File: src/rtl/clz_pkg.sv
// Shared constants and helpers for the count-leading-zeros tree.
package clz_pkg;

    localparam int  POUT_RST = 0;
    localparam logic VOUT_RST = 1'b0;

    // Ceiling log2, usable in parameter and port-width expressions.
    function automatic int clog2(input int n);
        int r;
        r = 0;
        for (int i = 0; i < 32; i++) begin
            if ((1 << r) < n) r = r + 1;
        end
        return r;
    endfunction

endpackage

File: src/rtl/clz_merge.sv
// Two-input merge cell of the CLZ tree: picks the left child's position when it
// holds a one, otherwise the right child's, and prepends the new count MSB.
module clz_merge #(
    parameter int N = 1
) (
    input  logic         vl,
    input  logic [N-1:0] pl,
    input  logic         vr,
    input  logic [N-1:0] pr,
    output logic         vg,
    output logic [N:0]   pg
);

    assign vg = vl | vr;
    assign pg = vl ? {1'b0, pl} : {1'b1, pr};

endmodule

File: src/rtl/clz_tree.sv
// Count-leading-zeros unit: combinational merge tree over the input word,
// followed by a single output register stage.
module clz_tree
    import clz_pkg::*;
#(
    parameter  int bits_in  = 16,
    localparam int bits_out = clog2(bits_in)
) (
    input  logic                clk,
    input  logic                rst,
    input  logic [bits_in-1:0]  b,
    output logic [bits_out-1:0] pout,
    output logic                vout
);

    logic [bits_out-1:0] pout_p0;
    logic                vout_p0;

    // Level l holds bits_in>>l nodes with an l-bit position field; level 1
    // merges raw bit pairs, whose empty position fields reduce the mux to ~b[hi].
    for (genvar l = 1; l <= bits_out; l++) begin : lvl_g
        localparam int NODES = bits_in >> l;
        logic [NODES-1:0] v;
        logic [l-1:0]     p [NODES];

        for (genvar j = 0; j < NODES; j++) begin : node_g
            if (l == 1) begin : leaf_g
                assign v[j] = b[2*j+1] | b[2*j];
                assign p[j] = ~b[2*j+1];
            end else begin : merge_g
                clz_merge #(.N(l-1)) u_merge (
                    .vl (lvl_g[l-1].v[2*j+1]),
                    .pl (lvl_g[l-1].p[2*j+1]),
                    .vr (lvl_g[l-1].v[2*j]),
                    .pr (lvl_g[l-1].p[2*j]),
                    .vg (v[j]),
                    .pg (p[j])
                );
            end
        end
    end

    assign vout_p0 = lvl_g[bits_out].v[0];
    assign pout_p0 = lvl_g[bits_out].p[0];

    // p0 -> output register
    always_ff @(posedge clk) begin
        if (rst) begin
            pout <= bits_out'(POUT_RST);
            vout <= VOUT_RST;
        end else begin
            pout <= pout_p0;
            vout <= vout_p0;
        end
    end

endmodule

File: config.mk
export PLATFORM = asap7
export DESIGN_NAME = clz_tree
export DESIGN_NICKNAME = d
export VERILOG_FILES = /design/src/rtl/clz_pkg.sv /design/src/rtl/clz_merge.sv /design/src/rtl/clz_tree.sv
export SDC_FILE = /design/constraint.sdc
export NUM_CORES = 1
export LEC_CHECK = 0
export ABC_AREA = 1
export ABC_CLOCK_PERIOD_IN_PS = 90
export BUFFER_PORTS_ARGS = -buffer_cell BUFx2_ASAP7_75t_R
export CORE_UTILIZATION = 30
export CORNER = BC
export DETAILED_ROUTE_END_ITERATION = 10
export MAX_ROUTING_LAYER = M5
export PLACE_DENSITY = 0.58
export SETUP_SLACK_MARGIN = 50.0
export SYNTH_ARGS = -nofsm -noshare
export SYNTH_HDL_FRONTEND = slang
export SYNTH_SLANG_ARGS = --single-unit
File: constraint.sdc
# times in ps, capacitances in fF
create_clock -name clk -period 90 [get_ports clk]
set_clock_uncertainty 15 [all_clocks]
set_input_delay 18 -clock clk [delete_from_list [all_inputs] [get_ports clk]]
set_output_delay 18 -clock clk [all_outputs]
set_load 0.5 [all_outputs]
# After elaboration in Yosys (flattened, before gate mapping)
# Cells that the tools add are included.
[word_totals]
reg_bits = 5
input_bits = 18
output_inout_bits = 5
[classes]
n_bitwise = 23
mux = 7
[op_table]
columns = ["cell", "n"]
rows = [
  ["OR 1 bit", 15],
  ["two-way mux 2 bit", 4],
  ["NOT 1 bit", 8],
  ["two-way mux 3 bit", 2],
  ["two-way mux 4 bit", 1],
]

# Depth between registers and ports, before layout
# Gate-level depths: netlist (run 1).
[logic_depth]
depth_word = 4
ltp_mapped = 6
mapped_depth_nobuf = 6

# Cells and area by module
# Synthesis (run 1) repeated with hierarchy kept, for this count alone.
[unflattened]
hier_cells = 92
hier_area_um2 = 10.060
[modules_own_cells]
columns = ["mod", "cells_per_inst", "area_per_inst_um2", "n_inst"]
rows = [
  ["clz_tree", 45, 4.403, 1],
  ["clz_merge (lvl_g[2].node_g[0].merge_g.u_merge ...)", 5, 0.583, 4],
  ["clz_merge (lvl_g[3].node_g[0].merge_g.u_merge ...)", 8, 0.977, 2],
  ["clz_merge (lvl_g[4].node_g[0].merge_g.u_merge)", 11, 1.371, 1],
]

# Worst setup path after synthesis (run 1)
# Ideal clock, no wire load.
[synth_path]
path_kind = "in2reg"
start = "input port b[9]"
end = "register pout[0]"
setup_slack_ps = -13.3
cell_stages = 6
n_path_buf = 0
t_required_ps = 59.6
t_arrival_ps = 72.9
path_cell_list = "NOR2x2 -> NAND2x2 -> INVx1 -> NAND2x1 -> OAI21x1 -> AOI21x1"
[synth_between]
elab_chain_len = 4
[synth_lines]
columns = ["element", "line", "rtl"]
rows = [
  ["start: declaration", "clz_tree.sv:11", "input logic [bits_in-1:0] b,"],
  ["OR 1 bit or NOT 1 bit (tied branches)", "clz_tree.sv:28, clz_tree.sv:29", ""],
  ["OR 1 bit or two-way mux 2 bit (tied branches)", "clz_merge.sv:14, clz_merge.sv:15", ""],
  ["OR 1 bit or two-way mux 3 bit (tied branches)", "clz_merge.sv:14, clz_merge.sv:15", ""],
  ["two-way mux 4 bit *", "clz_merge.sv:15", "assign pg = vl ? {1'b0, pl} : {1'b1, pr};"],
  ["end signal: assignment", "clz_tree.sv:49", "pout <= bits_out'(POUT_RST);"],
  ["end signal: assignment", "clz_tree.sv:52", "pout <= pout_p0;"],
  ["end: declaration", "clz_tree.sv:12", "output logic [bits_out-1:0] pout,"],
]
# Every way passes the cells marked *; elsewhere a longest branch is shown, timed or not.
# A chain may end at the register's enable or synchronous reset.

# Worst setup path in the final report (run 1)
[layout_path]
start = "register pout[2]"
end = "output port pout[2]"
# No word-level cell between the ends.

==> results of run 1 <==
-- sequential cells by signal (all words and copies together) (netlist names) --
register,cells
pout,4
vout,1
-- critical path, stage by stage, from the launching register on --
cell and delay (ps):
DFFHQNx1 35, INVx1 7, BUFx3 12
-- cell usage in the layout, fill, tap and decap left out, types with 4 or more instances in the layout --
master / Yosys / final
AOI21x1: 4 / 4
NAND2x2: 3 / 5
BUFx3: 0 / 14
INVx1: 19 / 18
NOR2x2: 5 / 7
BUFx6f: 0 / 5
BUFx2: 0 / 9
DFFHQNx1: 5 / 5
OAI21x1: 4 / 4
-- per-stage QoR --
| step | hold slack [ps] | area [µm²] | std cells |
|---|---|---|---|
| 2_1_floorplan | -2.266 | 6.182 | 57 |
| 3_3_place_gp | 23.27 | 9.244 | 117 |
| 3_5_place_dp | 23.07 | 9.244 | 117 |
| 4_1_cts | -4.644 | 10.75 | 121 |
| 5_1_grt | -5.390 | 10.75 | 121 |
| 6_report | -4.207 | 10.75 | 121 |
-- final cells by class --
class / instances / share of cell area
Multi-Input combinational cell: 33 / 0.3718
Inverter: 19 / 0.07870
Tap cell: 32 / 0.08684
Timing Repair Buffer: 28 / 0.2999
Sequential cell: 5 / 0.1357
Clock buffer: 4 / 0.02714
-- timing repair --
item | 4_1_cts | 5_1_grt
pin swaps | 12 | 5
hold endpoints to repair | 2 | 2
resized for setup | 39 | 0
setup endpoints to repair | 10 | 10
-- how the worst max path moves through the flow --
stage	from	end	slack [ps]	depth (start not counted)
after floorplan	b[11]	pout[0]	-12	6
after global placement	b[11]	pout[0]	-31	7
after detailed placement	b[11]	pout[0]	-32	7
after CTS	pout[2]	pout[2]	-24	2
after global routing	pout[2]	pout[2]	-28	2
final	pout[2]	pout[2]	-23	2
-- power groups by stage --
stage	combinational [mW]	clock [mW]	sequential, mW
4_1_cts	0.0957	0.0942	0.0874
3_3_place_gp	0.0748	0	0.0893
5_1_grt	0.0992	0.0992	0.0874
2_1_floorplan	0.0348	0	0.0893
3_5_place_dp	0.0754	0	0.0893
6_report	0.0951	0.0920	0.0874
-- cell families (layout without fill, tap and decap cells) --
family,count (synthesis),after routing,share of synthesized area
AND/OR/NAND/NOR,21,21,0.3869
AO/OA/AOI/OAI,12,12,0.2311
buffers and inverters,19,51,0.1387
flip-flops,5,5,0.2433
-- layer usage --
layer / vias up / global-route usage / part of all wire
M2: 225 / 0.07630 / 0.37
M3: 26 / 0.07810 / 0.44
M6: 0 / - / 0
M1: 231 / - / -
M5: 0 / 0.03176 / 0.098
M4: 14 / 0.02200 / 0.089
M7: - / - / 0
==> reports/qor.txt, run 1 <==
Max FO, Critical Path: 1
WL final: 112 µm
Syn nets: 75
Post-layout nets: 108
Part of the power in the clock network: 0.335
Max-capacitance violation count: 0
Diode count: 0
Dpl hpwl: 99.70 µm
Die span in y: 6.469 µm
CTS tree: done
Critical Path RT: 57 ps
DRT iter0 DRCs: 6
Avg Cell Area, Syn: 0.1051 µm²
Status: finished with violations
CP startpoint kind: flip-flop
PortBufs: 22
Hold path cells: 3
CTS sink cnt: 5
Final hold violations: 2
Fmax: 8849 MHz
Pre-CTS WS: -32.44 ps
Critical Path AT: 80 ps
Antenna-violating nets left: 0
Max clock buf depth: 2
Yosys top cell area share: 0.2433
Initial core utilization: 0.3132
RSZ-0062 raised after global routing: true
Yosys Warn Count: 1
M3 routed WL: 49 µm
Largest net degree at the start of global routing: 4
Final core occ: 0.5617
Via count: 496
Vias per Instance: 4.099
Global route total overflow: 0
Sw frac: 0.2708
Fraction of layout cells with a size suffix above 1: 0.5506
DR pass1 iterations: 2
GP Congestion: 0.4893
M2 wire length: 41 µm
Final Critical Period: 113.0 ps
Num CTS Buffers: 3
Post-CTS Setup Bufs: 0
I/O pin count: 23
Hold Path End: vout
Top-count cell post-synth: INVx1
Worst VDD drop: 7087 µV
Violated checks: hold timing, setup timing
Hold wc startpoint: rst
CTS root buf: BUFx2
Max transition margin: 0.9191
Die area: 41.85 µm²
Flop pwr share: 0.318
Mapped Area: 5.992 µm²
Asr flop ratio synth: 0
Sequential fraction of the synthesis area: 0.2433
Final Cycle Share: 1.256
Rows: 16
Setup violators final: 5
Pwr Total: 0.2746 mW
Vias in the first global route: 612
Lkg Pwr: 6.744 nW
Worst-path clk slew: 9 ps
Synth area leader: DFFHQNx1
Floorplan die width: 6.469 µm
Worst-Margin Slew: 25.90 ps
Power density of the placed cells: 25550 nW/µm²
Hold WS: -4.207 ps
Total of flip-flops plus latches after synthesis: 5
Distinct cells, synth: 15
Final WS setup: -23.01 ps
TNS Setup: -112.1 ps
Critical Path Sink Type: output pin
H-tree levels: 1
Global-route wire length before repair: 216 µm
Top cells by area, synth: DFFHQNx1 (24%), INVx1 (14%), NOR2x2 (12%)
Total track usage: 0.05460
Switch Pwr: 0.07437 mW
Internal Power: 0.2002 mW
DR WL/cell: 0.9256 µm
WS Path Type: reg -> out
Drc violations: 0
Commonest cells in the synthesized netlist: INVx1 (19), DFFHQNx1 (5), NAND2x1 (5), NOR2x1 (5), NOR2x2 (5)
Mapped Cells: 57
Register area: 1.458 µm²
Area Growth Syn to Fin: 79.33%
Filler cell count: 114
Gate power share: 0.346
Pins Over Slew Limit: 0
Hold Path Class: in -> reg
Multi-input logic area: 3.995 µm²
CORE AREA: 19.13 µm²
Routed length on M4: 10 µm
Synth Flop Type: DFFHQNx1
No activity file was read; power rests on OpenSTA's default activity.
==> inputs of run 2 (changes only) <==
ABC_CLOCK_PERIOD_IN_PS = 140   (was 90)
PLACE_DENSITY = 0.56   (was 0.58)
clock period = 140 ps   (was 90 ps; I/O delays follow)
==> run 2 against run 1 <==
Effect of this change: the flow now finishes without violations; sequential share of layout area grew 0.76 points; sequential power shrank 36%; via count shrank 3.2%; worst setup slack gained 40 ps; clock power shrank 35%; die area is the same; critical path depth is the same.
==> reports/qor.txt, run 2 (synthesized netlist as in run 1, its figures left out) <==
Status: finished, final reports clean
CP peak stage delay: 35 ps
Max-capacitance violation count: 0
I/O pin count: 23
Hold Path End: pout[0]
PortBufs: 22
Via count: 480
Area Growth Syn to Fin: 69.84%
Drc violations: 0
CP delay by family, top: flip-flops
Power density of the placed cells: 16780 nW/µm²
Hold Path Class: in -> reg
Crit-path slowest cell: DFFHQNx1
Critical Path Sink Type: output pin
Worst-Margin Slew: 25.37 ps
H-tree levels: 1
Top reg by flops: pout
Post-layout nets: 104
Global route total overflow: 0
Final core occ: 0.5320
WS Path Type: reg -> out
Pins Over Slew Limit: 0
Rows: 16
Hold path cells: 4
DR WL/cell: 0.8547 µm
Vias per Instance: 4.103
Most common cell after layout, fill and taps aside: INVx1
Max clock buf depth: 2
Total track usage: 0.04756
Max FO, Critical Path: 1
Antenna-violating nets left: 0
Fraction of layout cells with a size suffix above 1: 0.5294
Lkg Pwr: 6.222 nW
Global-route wire length before repair: 191 µm
Die span in y: 6.469 µm
Vias in the first global route: 551
GP Congestion: 0.4974
DRT iter0 DRCs: 2
Critical Path RT: 97 ps
Dpl cell area: 8.719 µm²
Diode count: 0
CP startpoint kind: flip-flop
Num CTS Buffers: 3
CTS root buf: BUFx2
CP cell instances: INVx1 > BUFx3
Dpl hpwl: 93.10 µm
Max transition margin: 0.9207
Buf/Inv on CP: 2
Initial core utilization: 0.3132
Final Cycle Share: 0.8753
Pre-CTS WS: 8.091 ps
Final hold violations: 0
Critical Path AT: 80 ps
Worst VDD drop: 3759 µV
Final WS setup: 17.46 ps
Floorplan die width: 6.469 µm
DR pass1 iterations: 4
Die area: 41.85 µm²
CTS sink cnt: 5
Design area: 10.18 µm²
Setup violators final: 0
Worst-path clk slew: 9 ps
WL final: 100 µm
Hold wc startpoint: b[15]
Final Critical Period: 122.5 ps
Non-Filler Instances: 117
Fmax: 8161 MHz
Max reg flops: 4
Placed Cells: 111
RSZ-0062 raised after global routing: true
Largest regs: pout x4, vout x1
CORE AREA: 19.13 µm²
TNS Setup: 0 ps
Largest net degree at the start of global routing: 4
Highest-count cells in the layout ignoring fill and taps: INVx1 (18), BUFx2 (14), NOR2x2 (7), BUFx6f (6), BUFx3 (6)
CTS tree: done
## run 2: cell count changes in the layout (fill, tap and decap cells not counted), sizes merged
cell | previous run | this run
BUF | 32 | 28
## run 2: final cells by class
cell class                      count  area [µm²]
Multi-Input combinational cell     33       3.995
Fill cell                         115       8.952
Sequential cell                     5       1.458
Inverter                           19      0.8456
Tap cell                           32      0.9331
Timing Repair Buffer               24       2.654
Clock buffer                        4      0.2916
## run 2: repair_timing
item                                    4_1_cts  5_1_grt
setup buffers                                 1        0
pin swaps                                     9        1
endpoints found under the setup margin       10        7
hold buffers                                  1        0
resized for setup                            33        0
hold endpoints to repair                      2        0
## run 2: worst max-delay path by stage
stage | start | end | cells past startpoint
finish | vout | vout | 2
detailed placement | b[10] | pout[0] | 7
CTS | pout[0] | pout[0] | 2
global placement | b[15] | pout[0] | 6
global route | pout[0] | pout[0] | 2
floorplan | b[11] | pout[0] | 6
## run 2: per-stage QoR
step / total power [mW] / hold WS (ps)
after floorplan: 0.07977 / 7.734
after global placement: 0.1005 / 23.38
after detailed placement: 0.1009 / 23.56
after CTS: 0.1720 / 5.869
after global routing: 0.1774 / 6.088
final: 0.1708 / 6.054
## run 2: routing by layer
layer | vias to the layer above | wire [µm] | part of all wire | global-route usage
M7 | - | 0 | 0 | -
M6 | 0 | 0 | 0 | -
M5 | 0 | 9 | 0.090 | 0.02869
M4 | 15 | 7 | 0.070 | 0.01800
M3 | 26 | 45 | 0.45 | 0.06891
M2 | 216 | 37 | 0.37 | 0.06565
M1 | 223 | - | - | -
## run 2: power breakdown
group | leakage, nW | switching [mW] | internal [mW]
clock | 0.174 | 0.0222 | 0.0374
sequential | 0.805 | 0.000473 | 0.0557
combinational | 5.24 | 0.0247 | 0.0303
==> inputs of run 3 (changes only) <==
ABC_AREA = not set   (was 1)
CELL_PAD_IN_SITES_DETAIL_PLACEMENT = 0   (was not set)
CELL_PAD_IN_SITES_GLOBAL_PLACEMENT = 2   (was not set)
CORE_UTILIZATION = 23   (was 30)
PLACE_DENSITY = 0.79   (was 0.56)
==> run 3 against run 2 <==
Effect of this change: power shrank 6.6%; sequential share of layout area rose by 2.0 points; area after synthesis down 25%; synthesized cell count down 26%; critical endpoint is now pout[0]; largest power group unchanged.
==> reports/qor.txt, run 3 <==
Final hold violations: 0
Max reg flops: 4
CTS sink cnt: 5
Worst-path clk slew: 9 ps
Post-layout nets: 98
Worst-Margin Slew: 19.97 ps
Num CTS Buffers: 3
Mapped Area: 4.505 µm²
Synth area leader: DFFHQNx1
Area Growth Syn to Fin: 97.74%
Critical Path Sink Type: flip-flop
Diode count: 0
RSZ-0062 raised after global routing: true
Largest regs: pout x4, vout x1
Lkg Pwr: 5.368 nW
Multi-input logic area: 2.479 µm²
Final Cycle Share: 0.9014
CTS tree: done
Vias in the first global route: 497
CTS root buf: BUFx2
Vias per Instance: 4.054
Setup violators final: 0
Critical Path AT: 133 ps
H-tree levels: 1
Total track usage: 0.04683
Pwr Total: 0.1596 mW
WS Path Type: in -> reg
Floorplan die width: 6.425 µm
Max FO, Critical Path: 3
Synth Flop Type: DFFHQNx1
Via count: 450
GP Congestion: 0.5253
PortBufs: 22
Yosys Warn Count: 1
Internal Power: 0.1224 mW
Final Critical Period: 126.2 ps
Sw frac: 0.2327
Die span in y: 6.425 µm
Initial core utilization: 0.2384
Die area: 41.28 µm²
Top cells by area, synth: DFFHQNx1 (32%), INVx1 (13%), NOR2x1 (9.7%)
Top-count cell post-synth: INVx1
Register area: 1.458 µm²
Flop pwr share: 0.352
Syn nets: 60
Status: finished, final reports clean
Distinct cells, synth: 15
CP startpoint kind: primary input
Mapped Cells: 42
WL final: 101 µm
Sequential fraction of the synthesis area: 0.3236
CORE AREA: 18.90 µm²
Worst VDD drop: 4287 µV
Antenna-violating nets left: 0
Total of flip-flops plus latches after synthesis: 5
Yosys top cell area share: 0.3236
DR WL/cell: 0.9099 µm
Commonest cells in the synthesized netlist: INVx1 (13), DFFHQNx1 (5), NOR2x1 (5)
Gate power share: 0.281
Top reg by flops: pout
DRT iter0 DRCs: 4
Dpl hpwl: 90 µm
Hold Path Class: in -> reg
Part of the power in the clock network: 0.367
Rows: 16
Power density of the placed cells: 17910 nW/µm²
I/O pin count: 23
Post-CTS Setup Bufs: 0
Avg Cell Area, Syn: 0.1073 µm²
Filler cell count: 107
Hold path cells: 2
Largest net degree at the start of global routing: 6
Global-route wire length before repair: 185 µm
Max clock buf depth: 2
Max transition margin: 0.9376
Critical Path RT: 147 ps
Highest-count cells in the layout ignoring fill and taps: BUFx3 (17), INVx1 (13), BUFx2 (12), BUFx6f (6)
Drc violations: 0
Max-capacitance violation count: 0
TNS Setup: 0 ps
Switch Pwr: 0.03714 mW
Fmax: 7924 MHz
Fraction of layout cells with a size suffix above 1: 0.5443
Asr flop ratio synth: 0
Global route total overflow: 0
DR pass1 iterations: 2
Pins Over Slew Limit: 0
Most common cell after layout, fill and taps aside: BUFx3
[run 3: layout make-up]
class	count	share of cell area
inverters	13	0.06383
well taps	32	0.1047
repair buffers	33	0.3568
flip-flops and latches	5	0.1637
clock buffers	4	0.03273
multi-input cells	24	0.2782
[run 3: what timing repair did]
action                                 in CTS  in global routing
endpoints found under the hold margin       1                  0
setup endpoints to repair                  10                 10
pin swaps                                   5                  4
gates resized for setup                    27                  2
hold buffers                                1                  0
[run 3: final timing paths]
kind | from | slack (ps) | end
worst min-delay path | b[14] | 6 | pout[0]
worst max-delay path | b[14] | 14 | pout[0]
[run 3: per-layer routing]
| metal | up-vias | track usage | routed length (µm) |
|---|---|---|---|
| M4 | 13 | 0.02626 | 11 |
| M7 | - | - | 0 |
| M6 | 0 | - | 0 |
| M2 | 197 | 0.06431 | 40 |
| M3 | 27 | 0.06559 | 40 |
| M5 | 0 | 0.02277 | 9 |
| M1 | 213 | - | - |
[run 3: cell families after synthesis]
logic type      count (synthesis)  share of synthesized area
buf+inv                        13                     0.1262
compound gates                 10                     0.2557
flops                           5                     0.3236
simple gates                   14                     0.2945
[run 3: power by group through the flow]
stage | sequential (mW) | clock [mW] | combinational, mW
finish | 0.0562 | 0.0585 | 0.0449
global route | 0.0561 | 0.0623 | 0.0468
CTS | 0.0562 | 0.0591 | 0.0444
detailed placement | 0.0574 | 0 | 0.0374
global placement | 0.0574 | 0 | 0.0376
floorplan | 0.0573 | 0 | 0.0117
[run 3: worst max-delay path, stage by stage]
cell and delay [ps]:
BUFx6f 10, OR4x1 28, OR2x2 20, AO221x1 22
OA211x2 25
[run 3: metrics by stage]
stage	hold slack, ps	cell area (µm²)	utilization	std cells	worst slack, ps
final	6.481	8.908	0.4715	111	13.81
after global routing	4.969	8.908	0.4715	111	13.00
after CTS	7.573	8.850	0.4684	111	11.87
after detailed placement	26.86	7.917	0.4190	106	-22.20
after global placement	26.86	7.917	0.4190	106	-20.40
after floorplan	7.734	4.505	-	42	-8.643
